==> config.mk <==
export PLATFORM = ihp-sg13g2
export DESIGN_NAME = serial_comparator
export DESIGN_NICKNAME = d
export VERILOG_FILES = /design/src/rtl/serial_comparator.sv
export SDC_FILE = /design/constraint.sdc
export NUM_CORES = 1
export LEC_CHECK = 0
export BUFFER_PORTS_ARGS = -buffer_cell sg13g2_buf_2
export CELL_PAD_IN_SITES_DETAIL_PLACEMENT = 0
export CELL_PAD_IN_SITES_GLOBAL_PLACEMENT = 1
export CORE_AREA = 24 24 87 90
export DETAILED_ROUTE_END_ITERATION = 8
export DIE_AREA = 0 0 111 114
export PLACE_DENSITY = 0.72
export SLEW_MARGIN = 20
export SYNTH_ARGS = -nofsm -noshare
export SYNTH_HDL_FRONTEND = slang
export SYNTH_SLANG_ARGS = --single-unit
==> constraint.sdc <==
create_clock -name clk -period 1.1 [get_ports clk]
set_clock_uncertainty 0.05 [all_clocks]
set_input_delay 0.165 -clock clk [delete_from_list [all_inputs] [get_ports clk]]
set_output_delay 0.165 -clock clk [all_outputs]
set_load 0.02 [all_outputs]
==> src/rtl/serial_comparator.sv <==
// Bit-serial magnitude comparator: consumes WIDTH bit pairs MSB first and
// reports A<B / A==B / A>B with a one-cycle done pulse.
module serial_comparator #(
    parameter int WIDTH = 8
) (
    input  logic                         clk,
    input  logic                         rst,
    input  logic                         start,
    input  logic                         in_valid,
    input  logic                         a_bit,
    input  logic                         b_bit,
    output logic                         busy,
    output logic                         done,
    output logic                         smaller,
    output logic                         equal,
    output logic                         greater,
    output logic [$clog2(WIDTH+1)-1:0]   bit_count,
    output logic [1:0]                   fsm_state
);

    localparam int CW = $clog2(WIDTH + 1);

    localparam logic [1:0] IDLE    = 2'b00;
    localparam logic [1:0] COMPARE = 2'b01;
    localparam logic [1:0] DONE    = 2'b10;

    localparam logic [1:0] REL_EQ = 2'b00;
    localparam logic [1:0] REL_LT = 2'b01;
    localparam logic [1:0] REL_GT = 2'b10;

    localparam logic [CW-1:0] LAST = CW'(WIDTH);

    logic [1:0] state;
    logic [1:0] rel;

    // Handshake: a bit pair is consumed on a rising edge in COMPARE when
    // in_valid=1 and fewer than WIDTH pairs have been taken; there is no ready.
    always_ff @(posedge clk) begin
        if (rst) begin
            state     <= IDLE;
            rel       <= REL_EQ;
            bit_count <= '0;
            busy      <= 1'b0;
            done      <= 1'b0;
            smaller   <= 1'b0;
            equal     <= 1'b0;
            greater   <= 1'b0;
        end else begin
            case (state)
                IDLE: begin
                    if (start) begin
                        state     <= COMPARE;
                        rel       <= REL_EQ;
                        bit_count <= '0;
                        busy      <= 1'b1;
                        smaller   <= 1'b0;
                        equal     <= 1'b0;
                        greater   <= 1'b0;
                    end
                end
                COMPARE: begin
                    if (bit_count == LAST) begin
                        state   <= DONE;
                        done    <= 1'b1;
                        smaller <= (rel == REL_LT);
                        equal   <= (rel == REL_EQ);
                        greater <= (rel == REL_GT);
                    end else if (in_valid) begin
                        bit_count <= bit_count + CW'(1);
                        // The first differing bit decides; afterwards the relation is locked.
                        if (rel == REL_EQ && a_bit != b_bit) begin
                            rel <= a_bit ? REL_GT : REL_LT;
                        end
                    end
                end
                DONE: begin
                    state <= IDLE;
                    done  <= 1'b0;
                    busy  <= 1'b0;
                end
                default: begin
                    state <= IDLE;
                    done  <= 1'b0;
                    busy  <= 1'b0;
                end
            endcase
        end
    end

    assign fsm_state = state;

endmodule

Word level (Yosys, flattened, before mapping):

Index checks and enable logic that the tools add are counted.

* word-level logic and storage cells: 55
* output and inout port bits: 11
* bits of input ports: 6
* register bits: 13

* add/subtract/negate cells: 1
* equality and inequality tests: 10
* reductions and logical operators: 10
* multiplexer cells: 24
* bitwise operators: 2

Operators by type and width (count)
* two-way mux 2 bit: 7
* two-way mux 4 bit: 3
* inequality test 2 bit, second input constant: 5
* one-hot mux 1 bit (2 select lines): 5
* one-hot mux 2 bit (2 select lines): 2
* one-hot mux 4 bit (2 select lines): 1
* two-way mux 1 bit: 6
* AND reduction 2 bit: 3
* AND reduction 5 bit: 1
* adder 4 x 1 -> 4 bit, second input constant: 1
* == test 2 x 1 -> 1 bit, second input constant: 2
* == test 4 bit, second input constant: 1
* zero test 2 bit: 2
* AND reduction 4 bit: 1
* AND reduction 3 bit: 1
* == test 2 bit, second input constant: 1
* inverter 1 bit: 2
* nonzero test 2 bit: 1
* logical AND 1 bit: 1
* inequality test 1 bit: 1

Depth between registers and ports, before layout:

Gate-level depths: netlist of the first run.

* depth after elaboration: 6
* gate-level depth with buffers: 5
* gate-level depth less buffers: 4

Worst setup path before layout of the first run:

No wires, ideal clock.

* path type: flip-flop to flip-flop
* start: register bit_count[3]
* end: register equal
* required time: 927 ps
* library setup time: 123 ps
* buffers on the path: 1
* data arrival time: 796 ps
* clock period less this slack: 969 ps
* slack: 131 ps
* cell stages (with the launch flop): 6
* cell sequence: dfrbpq_1 nor2b_1 nand3_1 buf_4 or3_1 a21oi_1

* cells in the longest elaborated chain, start to end: 3

RTL lines
* from (decl): line 17 `output logic [$clog2(WIDTH+1)-1:0] bit_count,`
* from (signal assigned): line 69 `bit_count <= bit_count + CW'(1);`
* == test 4 bit: line 62 `if (bit_count == LAST) begin`
* inequality test 2 bit (no source line)
* AND reduction 3 bit (no source line)
* to (signal assigned): line 66 `equal <= (rel == REL_EQ);`
* to (decl): line 15 `output logic equal,`

Every way passes these cells.
A chain may end at the register's enable or synchronous reset.

Worst setup path after layout of the first run:

* start: register state[1], in the netlist fsm_state[1]
* end: register rel[1]

* cells in the longest elaborated chain, start to end: 3
* elaborated cells between the ends (all ways): 9
* those cells by class: 5 x eq/ne; 1 x mux; 3 x reduce/logical

RTL lines
* from (decl): line 33 `logic [1:0] state;`
* from (signal assigned): line 40 `state <= IDLE;`
* from (signal assigned): line 52 `state <= COMPARE;`
* from (signal assigned): line 63 `state <= DONE;`
* == test 2 x 1 -> 1 bit / zero test 2 bit (equally long branches): line 49 `case (state)`
* inequality test 2 bit (no source line) / nonzero test 2 bit (equally long branches)
* AND reduction 5 bit (no source line)
* to (signal assigned): line 72 `rel <= a_bit ? REL_GT : REL_LT;`
* to (decl): line 34 `logic [1:0] rel;`

Parallel ways exist; a longest one is shown, timed or not.

==> impl_results.md, run 1 <==
- Status: complete, no violations
- Max-Cap Viols: 0
- Routability Congestion: between 0.4 and 0.5
- Core Rows: 16
- Crit path cell chain: nand3b_1, a21oi_2, nand3_1, o21ai_1
- Hpwl dp: between 1.5 and 2 mm
- Well-Tap Cells: 0
- Power per Cell Area: ~580 nW/um2
- CP Max Fanout: 6
- Placed instance count: approximately 110
- Final hold slack: 0.08199 ns
- Die area: approximately 13000 um2
- IO buf count: 16
- VDD IR max: about 3 mV
- Number of top-level pins: 17
- Worst EP arrival: between 0.9 and 1 ns
- Final #Nets: 117
- Filler cell count: ~260
- Peak Freq: 1015 MHz
- Leak: between 100 and 150 nW
- Initial antenna violation count: 0
- GRT Total Usage: between 2 and 3%
- WL Metal4: roughly 33 um
- Crit Path Class: register to register
- Vias: 560
- Wire length on Metal2: 1.166 mm
- Relative slew slack: 91.79%
- Setup WS pre-CTS: ~0.08 ns
- Final WL: approximately 2.3 mm
- Yosys reg bits: 13
- GRT overflow: 0
- Maximum level of the CTS H-tree: 1
- First-pass GRT wire length: between 3 and 4 mm
- Top delay family on crit path: simple AND/OR/NAND/NOR gates
- CTS tree: built
- Hold Path Stages: 2
- CP Capture Type: register
- Final Slew Violations: 0
- Gate count after technology mapping: 72
- Worst slew pin tran: 0.2058 ns
- Residual DRC: 0
- Non-Filler Instances: 110
- R2R depth: 4
- Wire per inst: approximately 21 um
- Vias per std cell: just over 5
- Starting Density: approximately a third
- Max-fanout violation count: 0
- DRT antenna net count: 0
- Yosys warns: 1
- Largest stage delay, worst path: 0.24 ns
- Reg2Reg Setup Slack: 0.11 ns
- Worst Setup Start Kind: register
- Final setup viols: 0
- Clk root buf: buf_2
- Cts bufs inserted: 3
- Max clock buf depth: 2
- Chip Width: 111 um
- CORE AREA: 3803 um2
- Sequential share of the synthesized area: a little over half
- Latest clock arrival within the worst-skew pair: between 0.15 and 0.2 ns
- Synthesized area per cell: about 17 um2
- Worst Hold End: rel[0]
- Area Overhead vs Synth: 25.64%
- CTS Sinks: 13
- Buffers and inverters on the worst path: 0
- 1st-iter DRT viols: 68
- Period utilisation layout: about 90%
- Tmin final: about 1 ns
- Critical R2R Launch: fsm_state[1]
- Vias in the first global route: approximately 610
- Critical Path RT: 1.10 ns
- Area of the mapped netlist: approximately 1200 um2
- Worst r2r dst: rel[1]
- Share of cells above drive strength 1: a little over a fifth
- Min-delay worst type: input port to register
- Hold Crit Start: a_bit
- Smallest setup slack after layout: ~0.11 ns
- ANT cells: 0
- Final Hold Fails: 0
- Chip height: between 100 and 150 um
- Post-synth cell types: 19
- Metal3 routed WL: 1.064 mm
- Slowest-stage cell, CP: dfrbpq_1
- First drt pass iteration count: 4
- Largest net degree at the start of global routing: 8
- CTS clk-pin slew, worst paths: roughly 0.080 ns
-- cells in the mapped netlist --
| library cell | n | area [um2] |
|---|---|---|
| nand3b_1 | 4 | 50.80 |
| buf_1 | 2 | 14.52 |
| a21oi_2 | 1 | 14.52 |
| inv_1 | 1 | 5.443 |
| xor2_1 | 1 | 14.52 |
| nor2_1 | 3 | 21.77 |
| buf_4 | 1 | 14.52 |
| o21ai_1 | 2 | 18.14 |
| nor2b_1 | 6 | 54.43 |
| nor2b_2 | 1 | 12.70 |
| nand3_1 | 11 | 99.79 |
| dfrbpq_1 | 13 | 636.9 |
| nand2_1 | 5 | 36.29 |
| nand2b_1 | 5 | 45.36 |
| tiehi | 1 | 7.258 |
| nor3_1 | 3 | 27.22 |
| or3_1 | 1 | 12.70 |
| mux2_1 | 1 | 18.14 |
| a21oi_1 | 10 | 90.72 |
-- registers in the layout, indices dropped and copies added (netlist names) --
signal     cells
done           1
bit_count      4
smaller        1
busy           1
equal          1
fsm_state      2
greater        1
rel            2
-- worst register-to-register path, stage by stage (launching register included) --
cell	delay (ns)
dfrbpq_1	0.24
nand3b_1	0.23
a21oi_2	0.13
nand3_1	0.12
o21ai_1	0.09
-- layout make-up --
class	instances	area [um2]	area share [%]
sequential	13	636.9	42.39
multi-input combinational	54	520.7	34.66
inverter	1	5.443	0.3623
clock buffer	3	27.22	1.812
clock inverter	1	5.443	0.3623
tie	13	94.35	6.280
timing repair buffer	25	212.3	14.13
-- cells in the final DEF, fill, tap and decap left out, types with 2 or more instances in the layout --
cell and count:
buf_2 20, dfrbpq_1 13, tiehi 13, nand3_1 11, a21oi_1 10, buf_1 8
nor2b_1 5, nand2b_1 5, nand2_1 5, nand3b_1 4, nor2_1 3, nor3_1 3
nor2b_2 2, o21ai_1 2, inv_1 2
-- power by group --
part	internal [mW]	switching, mW
Combinational	0.0267	0.0392
Clock	0.0578	0.104
Sequential	0.643	0.00446
Total	0.727	0.148
-- worst max path at each step --
stage,startpoint,to,slack [ns],depth (start not counted)
final,fsm_state[1],rel[1],0.11,4
after global routing,bit_count[2],greater,-0.001,5
after CTS,bit_count[3],equal,0.04,5
after detailed placement,bit_count[3],equal,0.08,5
after global placement,bit_count[3],greater,0.08,5
after floorplan,bit_count[3],equal,0.13,5
-- routing by layer --
metal | global-route usage, % | up-vias | share of wire [%]
Metal1 | - | 321 | -
Metal2 | 6.710 | 232 | 52
Metal3 | 4.433 | 7 | 47
Metal4 | 0 | 0 | 1.5
Metal5 | 0 | - | 0
-- stage by stage --
| step | power [mW] | TNS, ns | area, um2 | utilization, % |
|---|---|---|---|---|
| final | 0.8755 | 0 | 1502 | 39.50 |
| after global routing | 0.9094 | -0.001259 | 1502 | 39.50 |
| after CTS | 0.8808 | 0 | 1491 | 39.22 |
| after detailed placement | 0.7280 | 0 | 1459 | 38.36 |
| after global placement | 0.7280 | 0 | 1459 | 38.36 |
| after floorplan | 0.7008 | 0 | 1283 | - |
-- timing repair --
item,4_1_cts,5_1_grt
endpoints found under the setup margin,0,5
setup buffers,0,1
hold buffers,0,0
gates resized for setup,0,1
-- kinds of logic after synthesis --
group           count (synthesis)  synth area share (%)
simple gates                   39                 30.20
compound gates                 13                 10.32
flops                          13                 53.26
buf+inv                         4                 2.883
xor+xnor                        1                 1.214
mux                             1                 1.517
other cells                     1                0.6070
No activity file was read; power rests on OpenSTA's default activity.
==> run 2, diff against run 1 <==
--- a/config.mk
+++ b/config.mk
@@ -9,6 +9,7 @@
 export CELL_PAD_IN_SITES_DETAIL_PLACEMENT = 0
 export CELL_PAD_IN_SITES_GLOBAL_PLACEMENT = 1
 export CORE_AREA = 24 24 87 90
+export CTS_BUF_LIST = sg13g2_buf_8
 export DETAILED_ROUTE_END_ITERATION = 8
 export DIE_AREA = 0 0 111 114
 export PLACE_DENSITY = 0.72
==> run 2 against run 1 <==
Net effect:
- routed wire length down 3.4%
- design area up 2.9%
- utilization up 1.1 points
- highest routed layer unchanged
- critical endpoint unchanged
- setup slack better by 0.029 ns
- final cell count unchanged
==> impl_results.md, run 2 (same netlist as run 1, synthesis figures left out) <==
- Die area: 12650 um2 (unchanged)
- Final hold slack: 0.1492 ns (+0.06718 ns)
- Hpwl dp: 1.756 mm (unchanged)
- GRT Total Usage: 2.638% (-0.074 points)
- Vias in the first global route: 613 (+0.66%)
- Area Overhead vs Synth: 29.29%
- Clock power share: 30.6% (+12 points)
- Combinational power share: 6.3% (-1.2 points)
- CP Capture Type: register
- Largest stage delay, worst path: 0.23 ns (about the same)
- Critical Path RT: 1.05 ns (-0.05 ns)
- Top delay family on crit path: simple AND/OR/NAND/NOR gates
- Vias per std cell: 5.045 (-0.89%)
- Chip Width: 111 um (unchanged)
- Wire per inst: 19.87 um (-3.4%)
- Worst EP arrival: 0.90 ns (-0.09 ns)
- Area occupied by multi-input gates: 520.7 um2 (unchanged)
- Share of cells above drive strength 1: 20.91% (unchanged)
- Seq pwr share: 63.1% (-11 points)
- VDD IR max: 3.787 mV (+24%)
- Tmin final: 0.9564 ns (-0.02930 ns)
- Critical R2R Launch: fsm_state[1]
- Leak: 145.5 nW (-0.57%)
- DRT antenna net count: 0 (unchanged)
- Buffers and inverters on the worst path: 0 (unchanged)
- Max clock buf depth: 2 (unchanged)
- Cts bufs inserted: 3 (unchanged)
- Final setup viols: 0 (unchanged)
- Routability Congestion: 0.4960 (unchanged)
- Status: complete, no violations
- Fin util: 40.65% (+1.1 points)
- Commonest cells after routing, fill and taps aside: buf_2, dfrbpq_1, tiehi, nand3_1, a21oi_1
- Peak Freq: 1046 MHz (+3.1%)
- Worst slew pin tran: 0.2013 ns (-0.004459 ns)
- RSZ-0062 raised after global routing: false
- Initial antenna violation count: 0 (unchanged)
- First-pass GRT wire length: 3.643 mm (-0.79%)
- GRT overflow: 0 (unchanged)
- IO buf count: 16 (unchanged)
- CORE AREA: 3803 um2 (unchanged)
- Number of top-level pins: 17 (unchanged)
- Maximum level of the CTS H-tree: 1 (unchanged)
- Crit path capture: rel[1]
- Power per Cell Area: 673.0 nW/um2 (+15%)
- Vias: 555 (-0.89%)
- Max-fanout violation count: 0 (unchanged)
- First drt pass iteration count: 4 (unchanged)
- Hold Path Stages: 2 (unchanged)
- Worst r2r dst: rel[1]
- Final #Nets: 117 (unchanged)
- Critical Path Start: fsm_state[1]
- Slowest-stage cell, CP: nand3b_1
- Crit path cell chain: nand3b_1, a21oi_2, nand3_1, o21ai_1
- ANT cells: 0 (unchanged)
- Crit. path cell count: 4 (unchanged)
- R2R depth: 4 (unchanged)
- 1st-iter DRT viols: 43 (-37%)
- Starting Density: 31.44% (unchanged)
- Latest clock arrival within the worst-skew pair: 0.13 ns (-0.05 ns)
- Register area: 636.9 um2 (unchanged)
- Period utilisation layout: 86.94% (-2.7 points)
- Setup WS pre-CTS: 0.08181 ns (unchanged)
- Well-Tap Cells: 0 (unchanged)
- Chip height: 114 um (unchanged)
- Final Slew Violations: 0 (unchanged)
- Max reg flops: 4 (unchanged)
- Switch Pwr: 0.1577 mW (+6.6%)
- CP Max Fanout: 6 (unchanged)
- Relative slew slack: 91.97% (+0.18 points)
- Min-delay worst type: input port to register
- CTS clk-pin slew, worst paths: 0.03 ns (-0.05 ns)
- Worst Setup Start Kind: register
- Reg2Reg Setup Slack: 0.14 ns (+0.03 ns)
- Clk root buf: buf_8
- Crit Path Class: register to register
- Cell Int Power: 0.8825 mW (+21%)
- Commonest non-fill, non-tap cell in the layout: buf_2
- Setup TNS: 0 ns (unchanged)
- Biggest register: bit_count
- CTS Sinks: 13 (unchanged)
- CTS tree: built
- Largest net degree at the start of global routing: 8 (unchanged)
- Final WL: 2.186 mm (-3.4%)
- Final Hold Fails: 0 (unchanged)
- Filler cell count: 252 (-1.9%)
- Max-Cap Viols: 0 (unchanged)
- Core Rows: 16 (unchanged)
- Net Sw Frac: 15.16% (-1.7 points)
- Smallest setup slack after layout: 0.1436 ns (+0.02930 ns)
- Residual DRC: 0 (unchanged)
## run 2: worst min-delay path by stage
stage,from,to
floorplan,rst,equal
global placement,smaller,smaller
detailed placement,smaller,smaller
CTS,a_bit,rel[0]
global route,a_bit,rel[0]
finish,a_bit,rel[0]
## run 2: power groups by stage
stage               Clock, mW  Combinational (mW)  Sequential (mW)
finish                  0.318              0.0659            0.656
global route            0.354              0.0737            0.657
CTS                     0.331              0.0662            0.656
detailed placement          0              0.0658            0.662
global placement            0              0.0660            0.662
floorplan                   0              0.0333            0.667
## run 2: metal layers
metal   up-vias  global-route usage [%]  wire length [um]
Metal1      323                       -                 -
Metal5        -                       0                 0
Metal3        7                   4.490              1057
Metal4        0                       0                34
Metal2      225                   6.286              1094
## run 2: area by class of cell
| type | count | area share, % |
|---|---|---|
| multi-input cells | 54 | 33.69 |
| inverters | 1 | 0.3521 |
| clock inverters | 1 | 0.3521 |
| repair buffers | 25 | 13.73 |
| clock buffers | 3 | 4.577 |
| flip-flops and latches | 13 | 41.20 |
| tie cells | 13 | 6.103 |
## run 2: timing repair
item	in CTS	in global routing
hold endpoints to repair	0	0
resized for setup	0	1
setup endpoints to repair	0	4
hold buffers	0	0
setup buffers	0	1
## run 2: through the flow
stage               area (um2)  power (mW)  cells
floorplan                 1283      0.7008     84
global placement          1459      0.7280    105
detailed placement        1459      0.7280    105
CTS                       1535       1.053    109
global route              1546       1.085    110
finish                    1546       1.040    110
==> run 3, diff against run 2 <==
==> constraint.sdc (replaced) <==
create_clock -name clk -period 0.95 [get_ports clk]
set_clock_uncertainty 0.05 [all_clocks]
set_input_delay 0.1425 -clock clk [delete_from_list [all_inputs] [get_ports clk]]
set_output_delay 0.1425 -clock clk [all_outputs]
set_load 0.02 [all_outputs]
==> run 3 against run 2 <==
Net effect:
- combinational power is 26% higher
- flip-flop and latch count is the same
- first-iteration DRC count fell by 33%
- critical endpoint is now rel[0]
==> impl_results.md, run 3 (same netlist as run 1, synthesis figures left out) <==
- Crit Path Class: register to register
- Cts bufs inserted: 3 (unchanged)
- Status: complete, no violations
- Combinational power share: 6.9% (+0.6 points)
- First-pass GRT wire length: 3.607 mm (-0.99%)
- Metal3 routed WL: 1.004 mm (-5.0%)
- Critical R2R Launch: fsm_state[1]
- Worst Hold End: rel[0]
- Worst EP arrival: 0.86 ns (-0.04 ns)
- WL Metal4: 0 um (-100%)
- Residual DRC: 0 (unchanged)
- RSZ-0062 raised after global routing: true
- Hold Path Stages: 2 (unchanged)
- Max-fanout violation count: 0 (unchanged)
- Peak Freq: 1096 MHz (+4.8%)
- Slowest-stage cell, CP: dfrbpq_1
- Final Slew Violations: 0 (unchanged)
- Worst slew pin tran: 0.1501 ns (-0.05120 ns)
- Buffers and inverters on the worst path: 1 (+1)
- ANT cells: 0 (unchanged)
- Commonest cells after routing, fill and taps aside: buf_2, dfrbpq_1, tiehi, nand3_1, buf_1
- Initial antenna violation count: 0 (unchanged)
- CP Max Fanout: 3 (-3)
- Net Sw Frac: 14.99% (-0.17 points)
- Chip height: 114 um (unchanged)
- Max clock buf depth: 2 (unchanged)
- Power per Cell Area: 735.9 nW/um2 (+9.3%)
- GRT Total Usage: 2.613% (-0.025 points)
- Die area: 12650 um2 (unchanged)
- Clock power share: 30.3% (-0.3 points)
- Non-Filler Instances: 120 (+9.1%)
- Well-Tap Cells: 0 (unchanged)
- Seq pwr share: 62.9% (-0.2 points)
- Reg2Reg Setup Slack: 0.04 ns (-0.11 ns)
- R2R depth: 5 (+1)
- Leak: 140.6 nW (-3.3%)
- Chip Width: 111 um (unchanged)
- Biggest register: bit_count
- Latest clock arrival within the worst-skew pair: 0.13 ns (about the same)
- Switch Pwr: 0.1811 mW (+15%)
- CORE AREA: 3803 um2 (unchanged)
- Relative slew slack: 94.01% (+2.0 points)
- Hold Crit Start: a_bit
- Vias per std cell: 5.025 (-0.41%)
- Area Overhead vs Synth: 37.33%
- Core Rows: 16 (unchanged)
- GRT overflow: 0 (unchanged)
- Cell Int Power: 1.027 mW (+16%)
- Final WL: 2.259 mm (+3.3%)
- Share of cells above drive strength 1: 25.00% (+4.1 points)
- Starting Density: 31.44% (unchanged)
- Wire length on Metal2: 1.254 mm (+15%)
- DRT antenna net count: 0 (unchanged)
- 1st-iter DRT viols: 29 (-33%)
- Wire per inst: 18.83 um (-5.3%)
- Commonest non-fill, non-tap cell in the layout: buf_2
- Worst r2r dst: rel[0]
- Vias in the first global route: 610 (-0.49%)
- Largest stage delay, worst path: 0.20 ns (-0.03 ns)
- Setup TNS: 0 ns (unchanged)
- Max-Cap Viols: 0 (unchanged)
- CTS tree: built
- Largest net degree at the start of global routing: 9 (+1)
- Hpwl dp: 1.821 mm (+3.7%)
- Number of top-level pins: 17 (unchanged)
- IO buf count: 16 (unchanged)
- Min-delay worst type: input port to register
- First drt pass iteration count: 2 (-2)
- VDD IR max: 2.693 mV (-29%)
- Final Hold Fails: 0 (unchanged)
- Worst Setup Start Kind: register
- Maximum level of the CTS H-tree: 1 (unchanged)
- Placed instance count: 111 (+5.7%)
- CTS Sinks: 13 (unchanged)
- Final #Nets: 127 (+8.5%)
- Crit path cell chain: nand3b_1, buf_1, a21oi_2, nand3_1, o21ai_1
- Fin util: 43.18% (+2.5 points)
- CTS clk-pin slew, worst paths: 0.03 ns (about the same)
- Final setup viols: 0 (unchanged)
- Tmin final: 0.9127 ns (-0.04369 ns)
- Max reg flops: 4 (unchanged)
- CP Capture Type: register
- Routability Congestion: 0.5024 (+1.3%)
- Vias: 603 (+8.6%)
- Post-CTS Hold Fix Bufs: 0 (unchanged)
- Overall power: 1.208 mW (+16%)
- Top delay family on crit path: simple AND/OR/NAND/NOR gates
- Critical Path RT: 0.90 ns (-0.15 ns)
- Clk root buf: buf_8
- Period utilisation layout: 96.07% (+9.1 points)
run 3: changes by cell type in the layout (fill, tap and decap cells not counted):
| cell | before | now |
|---|---|---|
| buf_1 | 8 | 11 |
| buf_2 | 17 | 22 |
| buf_4 | 0 | 2 |
run 3: layout make-up:
type / count / area, um2
fillers: 247 / 2161
flip-flops and latches: 13 / 636.9
multi-input cells: 54 / 520.7
repair buffers: 35 / 308.4
tie cells: 13 / 94.35
clock buffers: 3 / 70.76
clock inverters: 1 / 5.443
inverters: 1 / 5.443
run 3: power by group through the flow:
stage	Sequential, mW	Combinational [mW]	Clock, mW
2_1_floorplan	0.773	0.0386	0
3_5_place_dp	0.766	0.0781	0
4_1_cts	0.759	0.0786	0.376
5_1_grt	0.760	0.0932	0.398
3_3_place_gp	0.766	0.0786	0
6_report	0.760	0.0830	0.366
run 3: per-stage QoR:
step / setup WS, ns / instance area [um2] / hold slack, ns
2_1_floorplan: 0.009947 / 1286 / 0.1452
3_3_place_gp: 0.05281 / 1504 / 0.2423
3_5_place_dp: 0.03605 / 1504 / 0.2508
4_1_cts: 0.01783 / 1580 / 0.1244
5_1_grt: -0.009037 / 1642 / 0.1267
6_report: 0.03731 / 1642 / 0.1288
run 3: metal layers:
layer	up-vias	GRT usage, %	part of all wire, %
Metal1	340	-	-
Metal2	263	6.556	56
Metal3	0	4.206	44
Metal4	0	0	0
Metal5	-	0	0
run 3: worst max-delay path by stage:
stage	start	end	slack, ns	cells after the start
after floorplan	bit_count[3]	equal	0.01	5
after global placement	fsm_state[1]	bit_count[1]	0.05	6
after detailed placement	fsm_state[1]	greater	0.04	6
after CTS	fsm_state[1]	greater	0.02	6
after global routing	fsm_state[1]	rel[1]	-0.009	5
final	fsm_state[1]	rel[0]	0.04	5
run 3: what timing repair did:
action                                  in CTS  in global routing
setup buffers                                0                  5
endpoints found under the setup margin       0                 10
resized for setup                            0                  8
